### src/rtl/nnacc_pkg.sv
// Shared types and default widths for the NN accelerator datapath.
// FIFOs, MAC stages and downstream consumers all import this package.
package nnacc_pkg;

  localparam int DEF_DATA_WIDTH = 32;
  localparam int DEF_ACC_WIDTH  = 72;

  typedef enum logic {
    ST_ACC = 1'b0,
    ST_OUT = 1'b1
  } state_t;

endpackage

### src/rtl/mac_unit.sv
// Combinational signed multiply-accumulate. The first element of a vector
// replaces the accumulator, so no separate clear of acc is needed.
module mac_unit
  import nnacc_pkg::*;
#(
  parameter int DATA_WIDTH = DEF_DATA_WIDTH,
  parameter int ACC_WIDTH  = DEF_ACC_WIDTH
) (
  input  logic signed [DATA_WIDTH-1:0] a,
  input  logic signed [DATA_WIDTH-1:0] b,
  input  logic        [ACC_WIDTH-1:0]  acc_in,
  input  logic                         first,
  output logic        [ACC_WIDTH-1:0]  acc_out
);

  logic signed [2*DATA_WIDTH-1:0] product;
  logic signed [ACC_WIDTH-1:0]    product_ext;

  // Signed cast widening sign-extends the full-width product.
  assign product     = a * b;
  assign product_ext = ACC_WIDTH'(product);
  assign acc_out     = first ? product_ext : acc_in + product_ext;

endmodule

### src/rtl/fifo_mac_stage.sv
// Dot-product stage: pops activation/weight pairs from two FWFT FIFOs,
// accumulates VEC_LEN signed products and hands the result downstream.
module fifo_mac_stage
  import nnacc_pkg::*;
#(
  parameter int DATA_WIDTH = DEF_DATA_WIDTH,
  parameter int ACC_WIDTH  = DEF_ACC_WIDTH,
  parameter int VEC_LEN    = 16
) (
  input  logic                  sys_clk,
  input  logic                  sys_rst_n,
  input  logic [DATA_WIDTH-1:0] act_data,
  input  logic                  act_empty,
  output logic                  act_rd_en,
  input  logic [DATA_WIDTH-1:0] wgt_data,
  input  logic                  wgt_empty,
  output logic                  wgt_rd_en,
  input  logic                  clear,
  output logic [ACC_WIDTH-1:0]  res_data,
  output logic                  res_valid,
  input  logic                  res_ready,
  output logic                  busy,
  output logic [15:0]           res_cnt
);

  localparam int CNT_WIDTH = $clog2(VEC_LEN) + 1;

  if (ACC_WIDTH < 2 * DATA_WIDTH) begin : g_bad_acc_width
    $error("fifo_mac_stage: ACC_WIDTH must be at least 2*DATA_WIDTH");
  end
  if (VEC_LEN < 1) begin : g_bad_vec_len
    $error("fifo_mac_stage: VEC_LEN must be at least 1");
  end

  state_t                 state;
  logic [CNT_WIDTH-1:0]   count;
  logic [ACC_WIDTH-1:0]   acc;
  logic [ACC_WIDTH-1:0]   mac_sum;
  logic                   pop;
  logic                   last;

  // Reset gates the pop so the FIFOs are never drained while held in reset.
  assign pop       = sys_rst_n && (state == ST_ACC) && !act_empty && !wgt_empty && !clear;
  assign act_rd_en = pop;
  assign wgt_rd_en = pop;
  assign last      = (count == CNT_WIDTH'(VEC_LEN - 1));
  assign busy      = (state == ST_OUT) || (count != '0);

  mac_unit #(
    .DATA_WIDTH(DATA_WIDTH),
    .ACC_WIDTH (ACC_WIDTH)
  ) u_mac (
    .a      (act_data),
    .b      (wgt_data),
    .acc_in (acc),
    .first  (count == '0),
    .acc_out(mac_sum)
  );

  always_ff @(posedge sys_clk or negedge sys_rst_n) begin
    if (!sys_rst_n) begin
      state     <= ST_ACC;
      count     <= '0;
      acc       <= '0;
      res_data  <= '0;
      res_valid <= 1'b0;
      res_cnt   <= '0;
    end else if (clear) begin
      state     <= ST_ACC;
      count     <= '0;
      res_valid <= 1'b0;
    end else begin
      case (state)
        ST_ACC: begin
          if (pop) begin
            acc <= mac_sum;
            if (last) begin
              res_data  <= mac_sum;
              res_valid <= 1'b1;
              state     <= ST_OUT;
              count     <= '0;
            end else begin
              count <= count + CNT_WIDTH'(1);
            end
          end
        end
        ST_OUT: begin
          if (res_ready) begin
            res_valid <= 1'b0;
            res_cnt   <= res_cnt + 16'd1;
            state     <= ST_ACC;
          end
        end
        default: state <= ST_ACC;
      endcase
    end
  end

endmodule

### config.mk
export PLATFORM = asap7
export DESIGN_NAME = fifo_mac_stage
export DESIGN_NICKNAME = d
export VERILOG_FILES = /design/src/rtl/nnacc_pkg.sv /design/src/rtl/mac_unit.sv /design/src/rtl/fifo_mac_stage.sv
export SDC_FILE = /design/constraint.sdc
export NUM_CORES = 2
export LEC_CHECK = 0
export BUFFER_PORTS_ARGS = -buffer_cell BUFx2_ASAP7_75t_R
export CORE_ASPECT_RATIO = 1.4
export CORE_MARGIN = 1
export CORE_UTILIZATION = 65
export CORNER = BC
export CTS_CLUSTER_DIAMETER = 50
export DETAILED_ROUTE_END_ITERATION = 10
export HOLD_SLACK_MARGIN = 6.0
export MAX_ROUTING_LAYER = M5
export PLACE_DENSITY = 0.86
export RECOVER_POWER = 50
export SLEW_MARGIN = 20
export SYNTH_ARGS = -nofsm -noshare
export SYNTH_HDL_FRONTEND = slang
export SYNTH_SLANG_ARGS = --single-unit
### constraint.sdc
# times in ps, capacitances in fF
create_clock -name sys_clk -period 1390 [get_ports sys_clk]
set_clock_uncertainty 20 [all_clocks]
set_input_delay 139 -clock sys_clk [delete_from_list [all_inputs] [get_ports sys_clk]]
set_output_delay 139 -clock sys_clk [all_outputs]
set_load 3 [all_outputs]
### asap7_excerpts/config.mk
# Excerpt of asap7/config.mk
# A value set with ?= is a default, which the design's own settings replace.
export DONT_USE_CELLS          = *x1p*_ASAP7* *xp*_ASAP7*
export DONT_USE_CELLS          += SDF* ICG*
export IO_PLACER_H             ?= M4
export IO_PLACER_V             ?= M5
export PLACE_DENSITY ?= 0.60
export MIN_ROUTING_LAYER       ?= M2
export MIN_CLK_ROUTING_LAYER   ?= M4
export MAX_ROUTING_LAYER       ?= M7
### asap7_excerpts/tech.lef
# Excerpt of asap7/lef/asap7_tech_1x_201209.lef
LAYER M2
  TYPE ROUTING ;
  DIRECTION HORIZONTAL ;
  WIDTH 0.018 ;
  PITCH 0.045 0.036 ;
END M2
LAYER M3
  TYPE ROUTING ;
  DIRECTION VERTICAL ;
  PITCH 0.036 ;
  WIDTH 0.018 ;
END M3
LAYER M4
  TYPE ROUTING ;
  DIRECTION HORIZONTAL ;
  PITCH 0.048 ;
  WIDTH 0.024 ;
END M4
LAYER M5
  TYPE ROUTING ;
  DIRECTION VERTICAL ;
  PITCH 0.048 ;
  WIDTH 0.024 ;
END M5
LAYER M6
  TYPE ROUTING ;
  DIRECTION HORIZONTAL ;
  PITCH 0.064 ;
  WIDTH 0.032 ;
END M6
LAYER M7
  TYPE ROUTING ;
  DIRECTION VERTICAL ;
  PITCH 0.064 ;
  WIDTH 0.032 ;
  TYPE ROUTING ;
  DIRECTION VERTICAL ;
END M7
# Excerpt of asap7/lef/asap7sc7p5t_28_R_1x_220121a.lef
SITE asap7sc7p5t
  CLASS CORE ;
  SIZE 0.054 BY 0.270 ;
END asap7sc7p5t
### asap7_excerpts/setRC.tcl
# Excerpt of asap7/setRC.tcl
# Resistance in kohm and capacitance in fF, per um of wire. Final timing uses extracted values instead.
set_layer_rc -layer M2 -resistance 4.62311E-02 -capacitance 1.84542E-01
set_layer_rc -layer M3 -resistance 3.63251E-02 -capacitance 1.53955E-01
set_layer_rc -layer M4 -resistance 2.03083E-02 -capacitance 1.89434E-01
set_layer_rc -layer M5 -resistance 1.93005E-02 -capacitance 1.71593E-01
set_layer_rc -layer M6 -resistance 1.18619E-02 -capacitance 1.76146E-01
set_layer_rc -layer M7 -resistance 1.25311E-02 -capacitance 1.47030E-01
set_wire_rc -signal -resistance 3.23151E-02 -capacitance 1.73323E-01
set_wire_rc -clock -resistance 5.13971E-02 -capacitance 1.44549E-01
### asap7_excerpts/cells.lib
/* An excerpt, not the whole library; the values are those that the flow read. Cells: for some kinds
   of gate, the type with the most instances after synthesis. Some cells of the worst setup path
   after layout are included. Some of that path's arcs have their delay table, in full. Where
   several tables fit an arc's edges, the slowest sets its delay; tables that set no delay on this
   path are left out. Units and nominal conditions, the same in each file, are given once.
   Everything else is left out. */
/* asap7/lib/NLDM/asap7sc7p5t_INVBUF_RVT_FF_nldm_220122.lib.gz */
library (asap7sc7p5t_INVBUF_RVT_FF_nldm_211120) {
  delay_model : table_lookup;
  capacitive_load_unit (1,ff);
  leakage_power_unit : "1pW";
  time_unit : "1ps";
  voltage_unit : "1V";
  input_threshold_pct_fall : 50;
  input_threshold_pct_rise : 50;
  nom_temperature : 0;
  nom_voltage : 0.77;
  output_threshold_pct_fall : 50;
  output_threshold_pct_rise : 50;
  slew_lower_threshold_pct_fall : 10;
  slew_lower_threshold_pct_rise : 10;
  slew_upper_threshold_pct_fall : 90;
  slew_upper_threshold_pct_rise : 90;
  operating_conditions (PVT_0P77V_0C) {
    process : 1;
    temperature : 0;
    voltage : 0.77;
  }
  cell (INVx1_ASAP7_75t_R) {
    area : 0.04374;
    leakage_power () {
      value : 32.6162;
    }
    pin (Y) {
      direction : output;
      function : "!A";
      max_capacitance : 46.08;
    }
    pin (A) {
      direction : input;
      capacitance : 0.683716;
    }
  }
}
/* asap7/lib/NLDM/asap7sc7p5t_OA_RVT_FF_nldm_211120.lib.gz */
library (asap7sc7p5t_OA_RVT_FF_nldm_211120) {
  lu_table_template (delay_template_7x7_x1) {
    variable_1 : input_net_transition;
    variable_2 : total_output_net_capacitance;
  }
  cell (OAI21x1_ASAP7_75t_R) {
    area : 0.11664;
    pin (Y) {
      direction : output;
      function : "(!A1 * !A2) + (!B)";
      max_capacitance : 46.08;
      timing () {
        related_pin : "A1";
        timing_sense : negative_unate;
        timing_type : combinational;
        cell_fall (delay_template_7x7_x1) {
          index_1 ("5, 10, 20, 40, 80, 160, 320");
          index_2 ("0.72, 1.44, 2.88, 5.76, 11.52, 23.04, 46.08");
          values ( \
            "5.76011, 7.29546, 10.2493, 16.0363, 27.5401, 50.4655, 96.3125", \
            "6.50992, 8.20331, 11.2231, 17.0461, 28.5725, 51.5101, 97.3531", \
            "7.56468, 9.48916, 12.9308, 18.9553, 30.5535, 53.5439, 99.3023", \
            "8.97011, 11.4134, 15.4485, 22.4005, 34.5899, 57.5673, 103.347", \
            "10.5055, 13.7112, 18.9404, 27.3377, 41.3182, 65.6091, 111.536", \
            "11.6569, 15.9235, 22.8045, 33.9155, 51.1717, 79.2584, 127.177", \
            "11.543, 17.2271, 26.591, 41.3114, 63.7565, 98.2684, 155.139" \
          );
        }
      }
    }
    pin (A1) {
      direction : input;
      capacitance : 1.23921;
    }
    pin (A2) {
      direction : input;
      capacitance : 1.07892;
    }
    pin (B) {
      direction : input;
      capacitance : 1.37889;
    }
  }
}
/* asap7/lib/NLDM/asap7sc7p5t_SIMPLE_RVT_FF_nldm_211120.lib.gz */
library (asap7sc7p5t_SIMPLE_RVT_FF_nldm_250407) {
  lu_table_template (delay_template_7x7) {
    variable_1 : input_net_transition;
    variable_2 : total_output_net_capacitance;
  }
  cell (AND2x2_ASAP7_75t_R) {
    area : 0.08748;
    cell_leakage_power : 91.3895;
    leakage_power () {
      value : 91.3895;
    }
    pin (Y) {
      direction : output;
      function : "(A * B)";
      max_capacitance : 92.16;
    }
    pin (A) {
      direction : input;
      capacitance : 0.565527;
    }
    pin (B) {
      direction : input;
      capacitance : 0.577011;
    }
  }
  cell (AND3x1_ASAP7_75t_R) {
    area : 0.08748;
    pin (Y) {
      direction : output;
      function : "(A * B * C)";
      max_capacitance : 46.08;
      timing () {
        related_pin : "C";
        timing_sense : positive_unate;
        timing_type : combinational;
        cell_fall (delay_template_7x7) {
          index_1 ("5, 10, 20, 40, 80, 160, 320");
          index_2 ("0.72, 1.44, 2.88, 5.76, 11.52, 23.04, 46.08");
          values ( \
            "11.4215, 13.3751, 16.9057, 23.6723, 37.0274, 63.6743, 116.904", \
            "13.1027, 15.0537, 18.5917, 25.3606, 38.7264, 65.3638, 118.613", \
            "15.9746, 17.9579, 21.5274, 28.2997, 41.6746, 68.3109, 121.508", \
            "20.0091, 22.0642, 25.6933, 32.5355, 45.9396, 72.5796, 125.792", \
            "25.5281, 27.711, 31.4229, 38.2771, 51.6962, 78.3985, 131.616", \
            "33.1798, 35.5966, 39.5165, 46.4319, 59.8208, 86.5019, 139.816", \
            "44.1841, 46.9954, 51.2825, 58.402, 71.8316, 98.5371, 151.861" \
          );
        }
      }
    }
    pin (A) {
      direction : input;
      capacitance : 0.653322;
    }
    pin (B) {
      direction : input;
      capacitance : 0.612447;
    }
    pin (C) {
      direction : input;
      capacitance : 0.645417;
    }
  }
  cell (FAx1_ASAP7_75t_R) {
    area : 0.20412;
    cell_leakage_power : 145.43;
    leakage_power () {
      value : 145.43;
    }
    pin (CON) {
      direction : output;
      function : "(!A * !B) + (!A * !CI) + (!B * !CI)";
      max_capacitance : 46.08;
    }
    pin (SN) {
      direction : output;
      function : "(A * B * !CI) + (A * !B * CI) + (!A * B * CI) + (!A * !B * !CI)";
      max_capacitance : 46.08;
    }
    pin (A) {
      direction : input;
      capacitance : 2.04328;
    }
    pin (B) {
      direction : input;
      capacitance : 2.24198;
    }
    pin (CI) {
      direction : input;
      capacitance : 1.65129;
    }
  }
  cell (XNOR2x2_ASAP7_75t_R) {
    area : 0.16038;
    cell_leakage_power : 154.365;
    leakage_power () {
      value : 154.365;
    }
    pin (Y) {
      direction : output;
      function : "(A * B) + (!A * !B)";
      max_capacitance : 92.16;
      timing () {
        related_pin : "A";
        timing_sense : negative_unate;
        timing_type : combinational;
        when : "!B";
        cell_fall (delay_template_7x7) {
          index_1 ("5, 10, 20, 40, 80, 160, 320");
          index_2 ("1.44, 2.88, 5.76, 11.52, 23.04, 46.08, 92.16");
          values ( \
            "24.3923, 26.9705, 31.2209, 38.5951, 52.3085, 79.1739, 132.686", \
            "25.8455, 28.4222, 32.6686, 40.0431, 53.757, 80.6334, 134.165", \
            "28.2334, 30.7988, 35.0457, 42.4132, 56.1296, 83.0013, 136.508", \
            "31.4746, 34.0404, 38.2794, 45.6578, 59.3704, 86.2208, 139.728", \
            "35.9253, 38.4857, 42.7374, 50.1081, 63.826, 90.6592, 144.152", \
            "41.8263, 44.3964, 48.6466, 56.0365, 69.7574, 96.5921, 150.071", \
            "49.7777, 52.2602, 56.5202, 63.9578, 77.6851, 104.574, 158.075" \
          );
        }
      }
    }
    pin (A) {
      direction : input;
      capacitance : 1.08224;
    }
    pin (B) {
      direction : input;
      capacitance : 1.01434;
    }
  }
}
### Use of the excerpt's cells after synthesis

Cells by type
* INVx1: count 2055, area 89.886 um^2
* AND2x2: count 1139, area 99.640 um^2
* FAx1: count 1029, area 210.039 um^2
* XNOR2x2: count 336, area 53.888 um^2
* AND3x1: count 143, area 12.510 um^2
* OAI21x1: count 73, area 8.515 um^2
* types not in the excerpt (41): count 2305, area 285.083 um^2
* total: count 7080, area 759.560 um^2

### Cell delays on the worst setup path of the routed design

Extracted parasitics: loads include the wires, and delays are computed at the effective capacitance, not at the whole load.

* path kind: in2reg
* arrival at the input port: 139.0 ps

Arc by arc
* BUFx2: pins A->Y, transitions rise->rise, wire delay to the input 0.1 ps, input transition 0.2 ps, load 17.00 fF, cell delay 30.0 ps, output arrival 169.0 ps
* XNOR2x2: pins A->Y, transitions rise->fall, wire delay to the input 7.7 ps, input transition 61.7 ps, load 1.94 fF, cell delay 34.7 ps, output arrival 211.4 ps
* XNOR2x2: pins B->Y, transitions fall->rise, wire delay to the input 0.2 ps, input transition 11.0 ps, load 0.67 fF, cell delay 20.8 ps, output arrival 232.4 ps
* AND2x2: pins B->Y, transitions rise->rise, wire delay to the input 0.1 ps, input transition 8.3 ps, load 11.73 fF, cell delay 29.7 ps, output arrival 262.1 ps
* FAx1: pins B->SN, transitions rise->rise, wire delay to the input 2.0 ps, input transition 41.7 ps, load 5.95 fF, cell delay 96.3 ps, output arrival 360.4 ps
* INVx1: pins A->Y, transitions rise->fall, wire delay to the input 1.2 ps, input transition 124.3 ps, load 11.22 fF, cell delay 60.1 ps, output arrival 421.8 ps
* AND2x2: pins A->Y, transitions fall->fall, wire delay to the input 0.4 ps, input transition 83.8 ps, load 1.48 fF, cell delay 33.1 ps, output arrival 455.3 ps
* AO21x1: pins B->Y, transitions fall->fall, wire delay to the input 0.1 ps, input transition 9.8 ps, load 1.03 fF, cell delay 17.0 ps, output arrival 472.4 ps
* XNOR2x2: pins B->Y, transitions fall->rise, wire delay to the input 0.1 ps, input transition 11.0 ps, load 37.35 fF, cell delay 64.9 ps, output arrival 537.3 ps
* FAx1: pins B->SN, transitions rise->fall, wire delay to the input 9.8 ps, input transition 128.2 ps, load 0.77 fF, cell delay 51.8 ps, output arrival 598.9 ps
* INVx1: pins A->Y, transitions fall->rise, wire delay to the input 0.1 ps, input transition 33.3 ps, load 2.16 fF, cell delay 16.8 ps, output arrival 615.8 ps
* FAx1: pins A->SN, transitions rise->fall, wire delay to the input 0.2 ps, input transition 21.3 ps, load 0.77 fF, cell delay 31.4 ps, output arrival 647.4 ps
* [12 not listed]
* NOR2x1: pins B->Y, transitions rise->fall, wire delay to the input 0.5 ps, input transition 15.2 ps, load 0.73 fF, cell delay 8.0 ps, output arrival 973.2 ps
* AND3x1: pins C->Y, transitions fall->fall, wire delay to the input 0.1 ps, input transition 11.0 ps, load 2.07 fF, cell delay 16.8 ps, output arrival 990.0 ps
* AOI211x1: pins B->Y, transitions fall->rise, wire delay to the input 0.2 ps, input transition 13.6 ps, load 15.73 fF, cell delay 64.9 ps, output arrival 1055.2 ps
* BUFx3: pins A->Y, transitions rise->rise, wire delay to the input 6.7 ps, input transition 149.5 ps, load 19.56 fF, cell delay 44.4 ps, output arrival 1106.3 ps
* OAI21x1: pins A1->Y, transitions rise->fall, wire delay to the input 0.5 ps, input transition 47.5 ps, load 1.31 fF, cell delay 11.3 ps, output arrival 1118.1 ps
* AND2x2: pins A->Y, transitions fall->fall, wire delay to the input 0.1 ps, input transition 14.8 ps, load 1.44 fF, cell delay 18.1 ps, output arrival 1136.2 ps
* AO21x1: pins B->Y, transitions fall->fall, wire delay to the input 0.1 ps, input transition 7.3 ps, load 0.56 fF, cell delay 15.0 ps, output arrival 1151.3 ps
* AO32x1: pins A2->Y, transitions fall->fall, wire delay to the input 0.0 ps, input transition 7.9 ps, load 2.15 fF, cell delay 25.2 ps, output arrival 1176.6 ps
* AOI21x1: pins B->Y, transitions fall->rise, wire delay to the input 0.2 ps, input transition 16.9 ps, load 4.86 fF, cell delay 21.8 ps, output arrival 1198.7 ps
* AO21x1: pins A2->Y, transitions rise->rise, wire delay to the input 0.4 ps, input transition 35.0 ps, load 0.71 fF, cell delay 17.9 ps, output arrival 1217.1 ps
* OA21x2: pins A2->Y, transitions rise->rise, wire delay to the input 0.1 ps, input transition 8.5 ps, load 1.10 fF, cell delay 15.6 ps, output arrival 1232.7 ps
* AO211x2: pins C->Y, transitions rise->rise, wire delay to the input 0.1 ps, input transition 8.0 ps, load 0.67 fF, cell delay 15.4 ps, output arrival 1248.2 ps

* arrival: 1248.2 ps
* required time: 1420.5 ps
* slack: 172.3 ps

==> results_dict.tcl <==
set metrics [dict create \
    outcome "finished, violations left" \
    violations "max-capacitance violations, max-slew violations" \
    cp-start-kind "input pin" \
    fp.coreArea_um2 1160 \
    ios 162 \
    netlist_area_um2 760 \
    hold_viol_final 0 \
    synth_ff_type "DFFASRHQNx1" \
    hold_depth 1 \
    chipWidth_um 30.9 \
    ys_warn_count 1 \
    vias 53600 \
    hold_start "res_data[1]$_DFFE_PN0P_" \
    numCtsBuffers 25 \
    holdBufCountCts 0 \
    dr.pass1.iters 5 \
    drive_gt1_share_pct 33.6 \
    grt-ovfl-total 0 \
    cts.path.max_buffers 3 \
    dp_slack_ps 116 \
    vias_per_cell 7.15 \
    max_stage_delay_ps 96 \
    fp.dieH_um 42.4 \
    crit_family "adder cells" \
    wl_um 15800 \
    cp-end-kind "flop" \
    tightestPinTransition_ps 416 \
    gp_congestion 0.712 \
    hp-class "reg -> reg" \
    clk_latency_ps 68 \
    cp_max_fo 22 \
    synth.distinct_cells 47 \
    synthCells 7080 \
    period_needed_ps 1218 \
    htree_levels 4 \
    crit_buf_inv 7 \
    nets 8218 \
    area.growth.synth_to_final_pct 1.80 \
    grt_pass1_wl_um 26100 \
    r2r_end "res_data[65]$_DFFE_PN0P_" \
    drc_errors 0 \
    antenna_left 0 \
    fp.dieArea_um2 1310 \
    start_util_pct 65.5 \
    grt_pass1_vias 53200 \
    n_antenna_cell 0 \
    reg2regPathDepth 25 \
    cts_setup_buffers 0 \
    period_share_pct 87.6 \
    ys_ff_latch 167 \
    relSlewSlack_pct -30.0 \
    drv_cap 1 \
    ctsResizeCount 0 \
    port_buffers 161 \
    seq_area_frac_synth_pct 8.33 \
    rr_startpoint "acc[0]$_DFFE_PN0P_" \
    timing.setup.tns_ps 0 \
    rsz0062_at_grt "false" \
    rows 149 \
    cpMaxStageDelayCell "FAx1" \
    clock_sinks 167 \
    grt_usage_pct 19.6 \
    drt_iter0_markers 1446 \
    root_buffer "BUFx8" \
    setup_violations 0 \
    clk_transition_reported_paths_ps 15 \
    min_to "res_data[1]$_DFFE_PN0P_" \
    reg2reg_slack_ps 706 \
    avgRoutedWirePerCell_um 2.11 \
    fmax_mhz 821 \
    async_flop_share_pct 100 \
    drv_slew 127 \
    crit_type "in -> reg" \
    hpwl_um 13200 \
    cp.required_ps 1421 \
    arrival_ps 1248 \
    cts_tree "built" \
    grt_max_degree 111 \
    setup_ws_ps 172 \
    avgSynthCellArea_um2 0.107 \
]
synth_stat cells, types with 4 or more instances:
cell | number | share of area [%]
NOR2x1 | 152 | 1.8
MAJx2 | 146 | 2.5
AO32x1 | 12 | 0.18
AO21x1 | 239 | 2.8
INVx1 | 2055 | 12
AOI211x1 | 12 | 0.28
OR5x1 | 16 | 0.25
OAI22x1 | 5 | 0.096
NOR3x1 | 10 | 0.21
NAND2x1 | 305 | 3.5
AOI22x1 | 9 | 0.17
AO211x2 | 13 | 0.40
BUFx3 | 4 | 0.046
AOI21x1 | 57 | 0.88
AO31x2 | 14 | 0.43
XOR2x2 | 158 | 3.3
AND4x1 | 34 | 0.46
OA21x2 | 160 | 2.1
OA211x2 | 52 | 0.80
AND5x1 | 9 | 0.14
AO22x1 | 7 | 0.12
AND3x1 | 143 | 1.6
OA31x2 | 17 | 0.49
OR4x1 | 54 | 0.73
OR2x2 | 130 | 1.5
DFFASRHQNx1 | 167 | 8.3
NAND3x1 | 15 | 0.32
AOI221x1 | 10 | 0.27
OA22x2 | 7 | 0.13
BUFx2 | 323 | 3.1
OAI21x1 | 73 | 1.1
XNOR2x2 | 336 | 7.1
FAx1 | 1029 | 28
AO221x1 | 17 | 0.33
AND2x2 | 1139 | 13
OR3x1 | 133 | 1.5
kinds of logic after synthesis:
| family | share of synthesized area [%] |
|---|---|
| flops | 8.33 |
| buf+inv | 15.1 |
| simple gates | 25.2 |
| other cells | 0.00576 |
| xor+xnor | 10.5 |
| compound gates | 10.7 |
| fa+ha+maj | 30.2 |
cell type report:
class                      instances  area (um2)
fill                            5811         387
clock inverter                     2       0.146
multi-input combinational       4525         582
tie                              167        7.30
clock buffer                      30        6.59
timing repair buffer             177        13.2
tap                              373        10.9
sequential                       167        63.3
inverter                        2056        90.0
worst max path at each step:
stage / start / end / slack [ps] / cells past startpoint
floorplan: act_data[31] / acc[64]$_DFFE_PN0P_ / 235 / 37
global placement: wgt_data[6] / acc[69]$_DFFE_PN0P_ / 126 / 36
detailed placement: wgt_data[6] / acc[69]$_DFFE_PN0P_ / 116 / 36
CTS: wgt_data[6] / acc[69]$_DFFE_PN0P_ / 186 / 36
global route: wgt_data[5] / acc[69]$_DFFE_PN0P_ / 131 / 36
finish: wgt_data[6] / acc[69]$_DFFE_PN0P_ / 172 / 36
per-stage QoR:
step / utilization (%) / hold slack (ps) / instance area (um2) / instances
6_report: 66.7 / 18.5 / 773 / 7497
3_5_place_dp: 66.1 / 18.5 / 767 / 7465
4_1_cts: 66.7 / 18.7 / 773 / 7497
3_3_place_gp: 66.1 / 18.2 / 767 / 7465
2_1_floorplan: - / 16.9 / 767 / 7246
5_1_grt: 66.7 / 21.1 / 773 / 7497
routing by layer:
| layer | GRT usage (%) | routed length (um) | vias to the layer above |
|---|---|---|---|
| M1 | - | - | 18400 |
| M2 | 32.4 | 4380 | 30700 |
| M3 | 35.3 | 8950 | 4199 |
| M4 | 2.20 | 2110 | 294 |
| M5 | 2.35 | 385 | 0 |
| M6 | - | 0 | 0 |
| M7 | - | 0 | - |
cells in the final DEF (no fill, tap or decap), drive strengths merged, types with 14 or more instances in the layout:
| cell type | Yosys | final |
|---|---|---|
| NOR2 | 152 | 152 |
| MAJ | 146 | 146 |
| AO31 | 14 | 14 |
| OA21 | 160 | 160 |
| AO221 | 17 | 17 |
| TIEHI | 1 | 167 |
| DFFASRHQN | 167 | 167 |
| OR5 | 16 | 16 |
| AND2 | 1140 | 1140 |
| AO21 | 240 | 240 |
| FA | 1029 | 1029 |
| AND4 | 37 | 37 |
| OR3 | 133 | 133 |
| AND3 | 143 | 143 |
| INV | 2056 | 2058 |
| AOI21 | 57 | 57 |
| NAND3 | 15 | 15 |
| NAND2 | 305 | 305 |
| XNOR2 | 339 | 339 |
| OA31 | 17 | 17 |
| OA211 | 52 | 52 |
| BUF | 331 | 207 |
| OAI21 | 73 | 73 |
| OR4 | 54 | 54 |
| OR2 | 130 | 130 |
| XOR2 | 158 | 158 |
registers in the layout, summed over array words and instances, names as in the netlist:
name and flops:
acc 72, count 5, res_cnt 16, res_data 72, res_valid 1, state 1
Power is left out: the tool's default activity adds up to more than one toggle a clock period on the data nets, which glitch-free logic cannot reach.
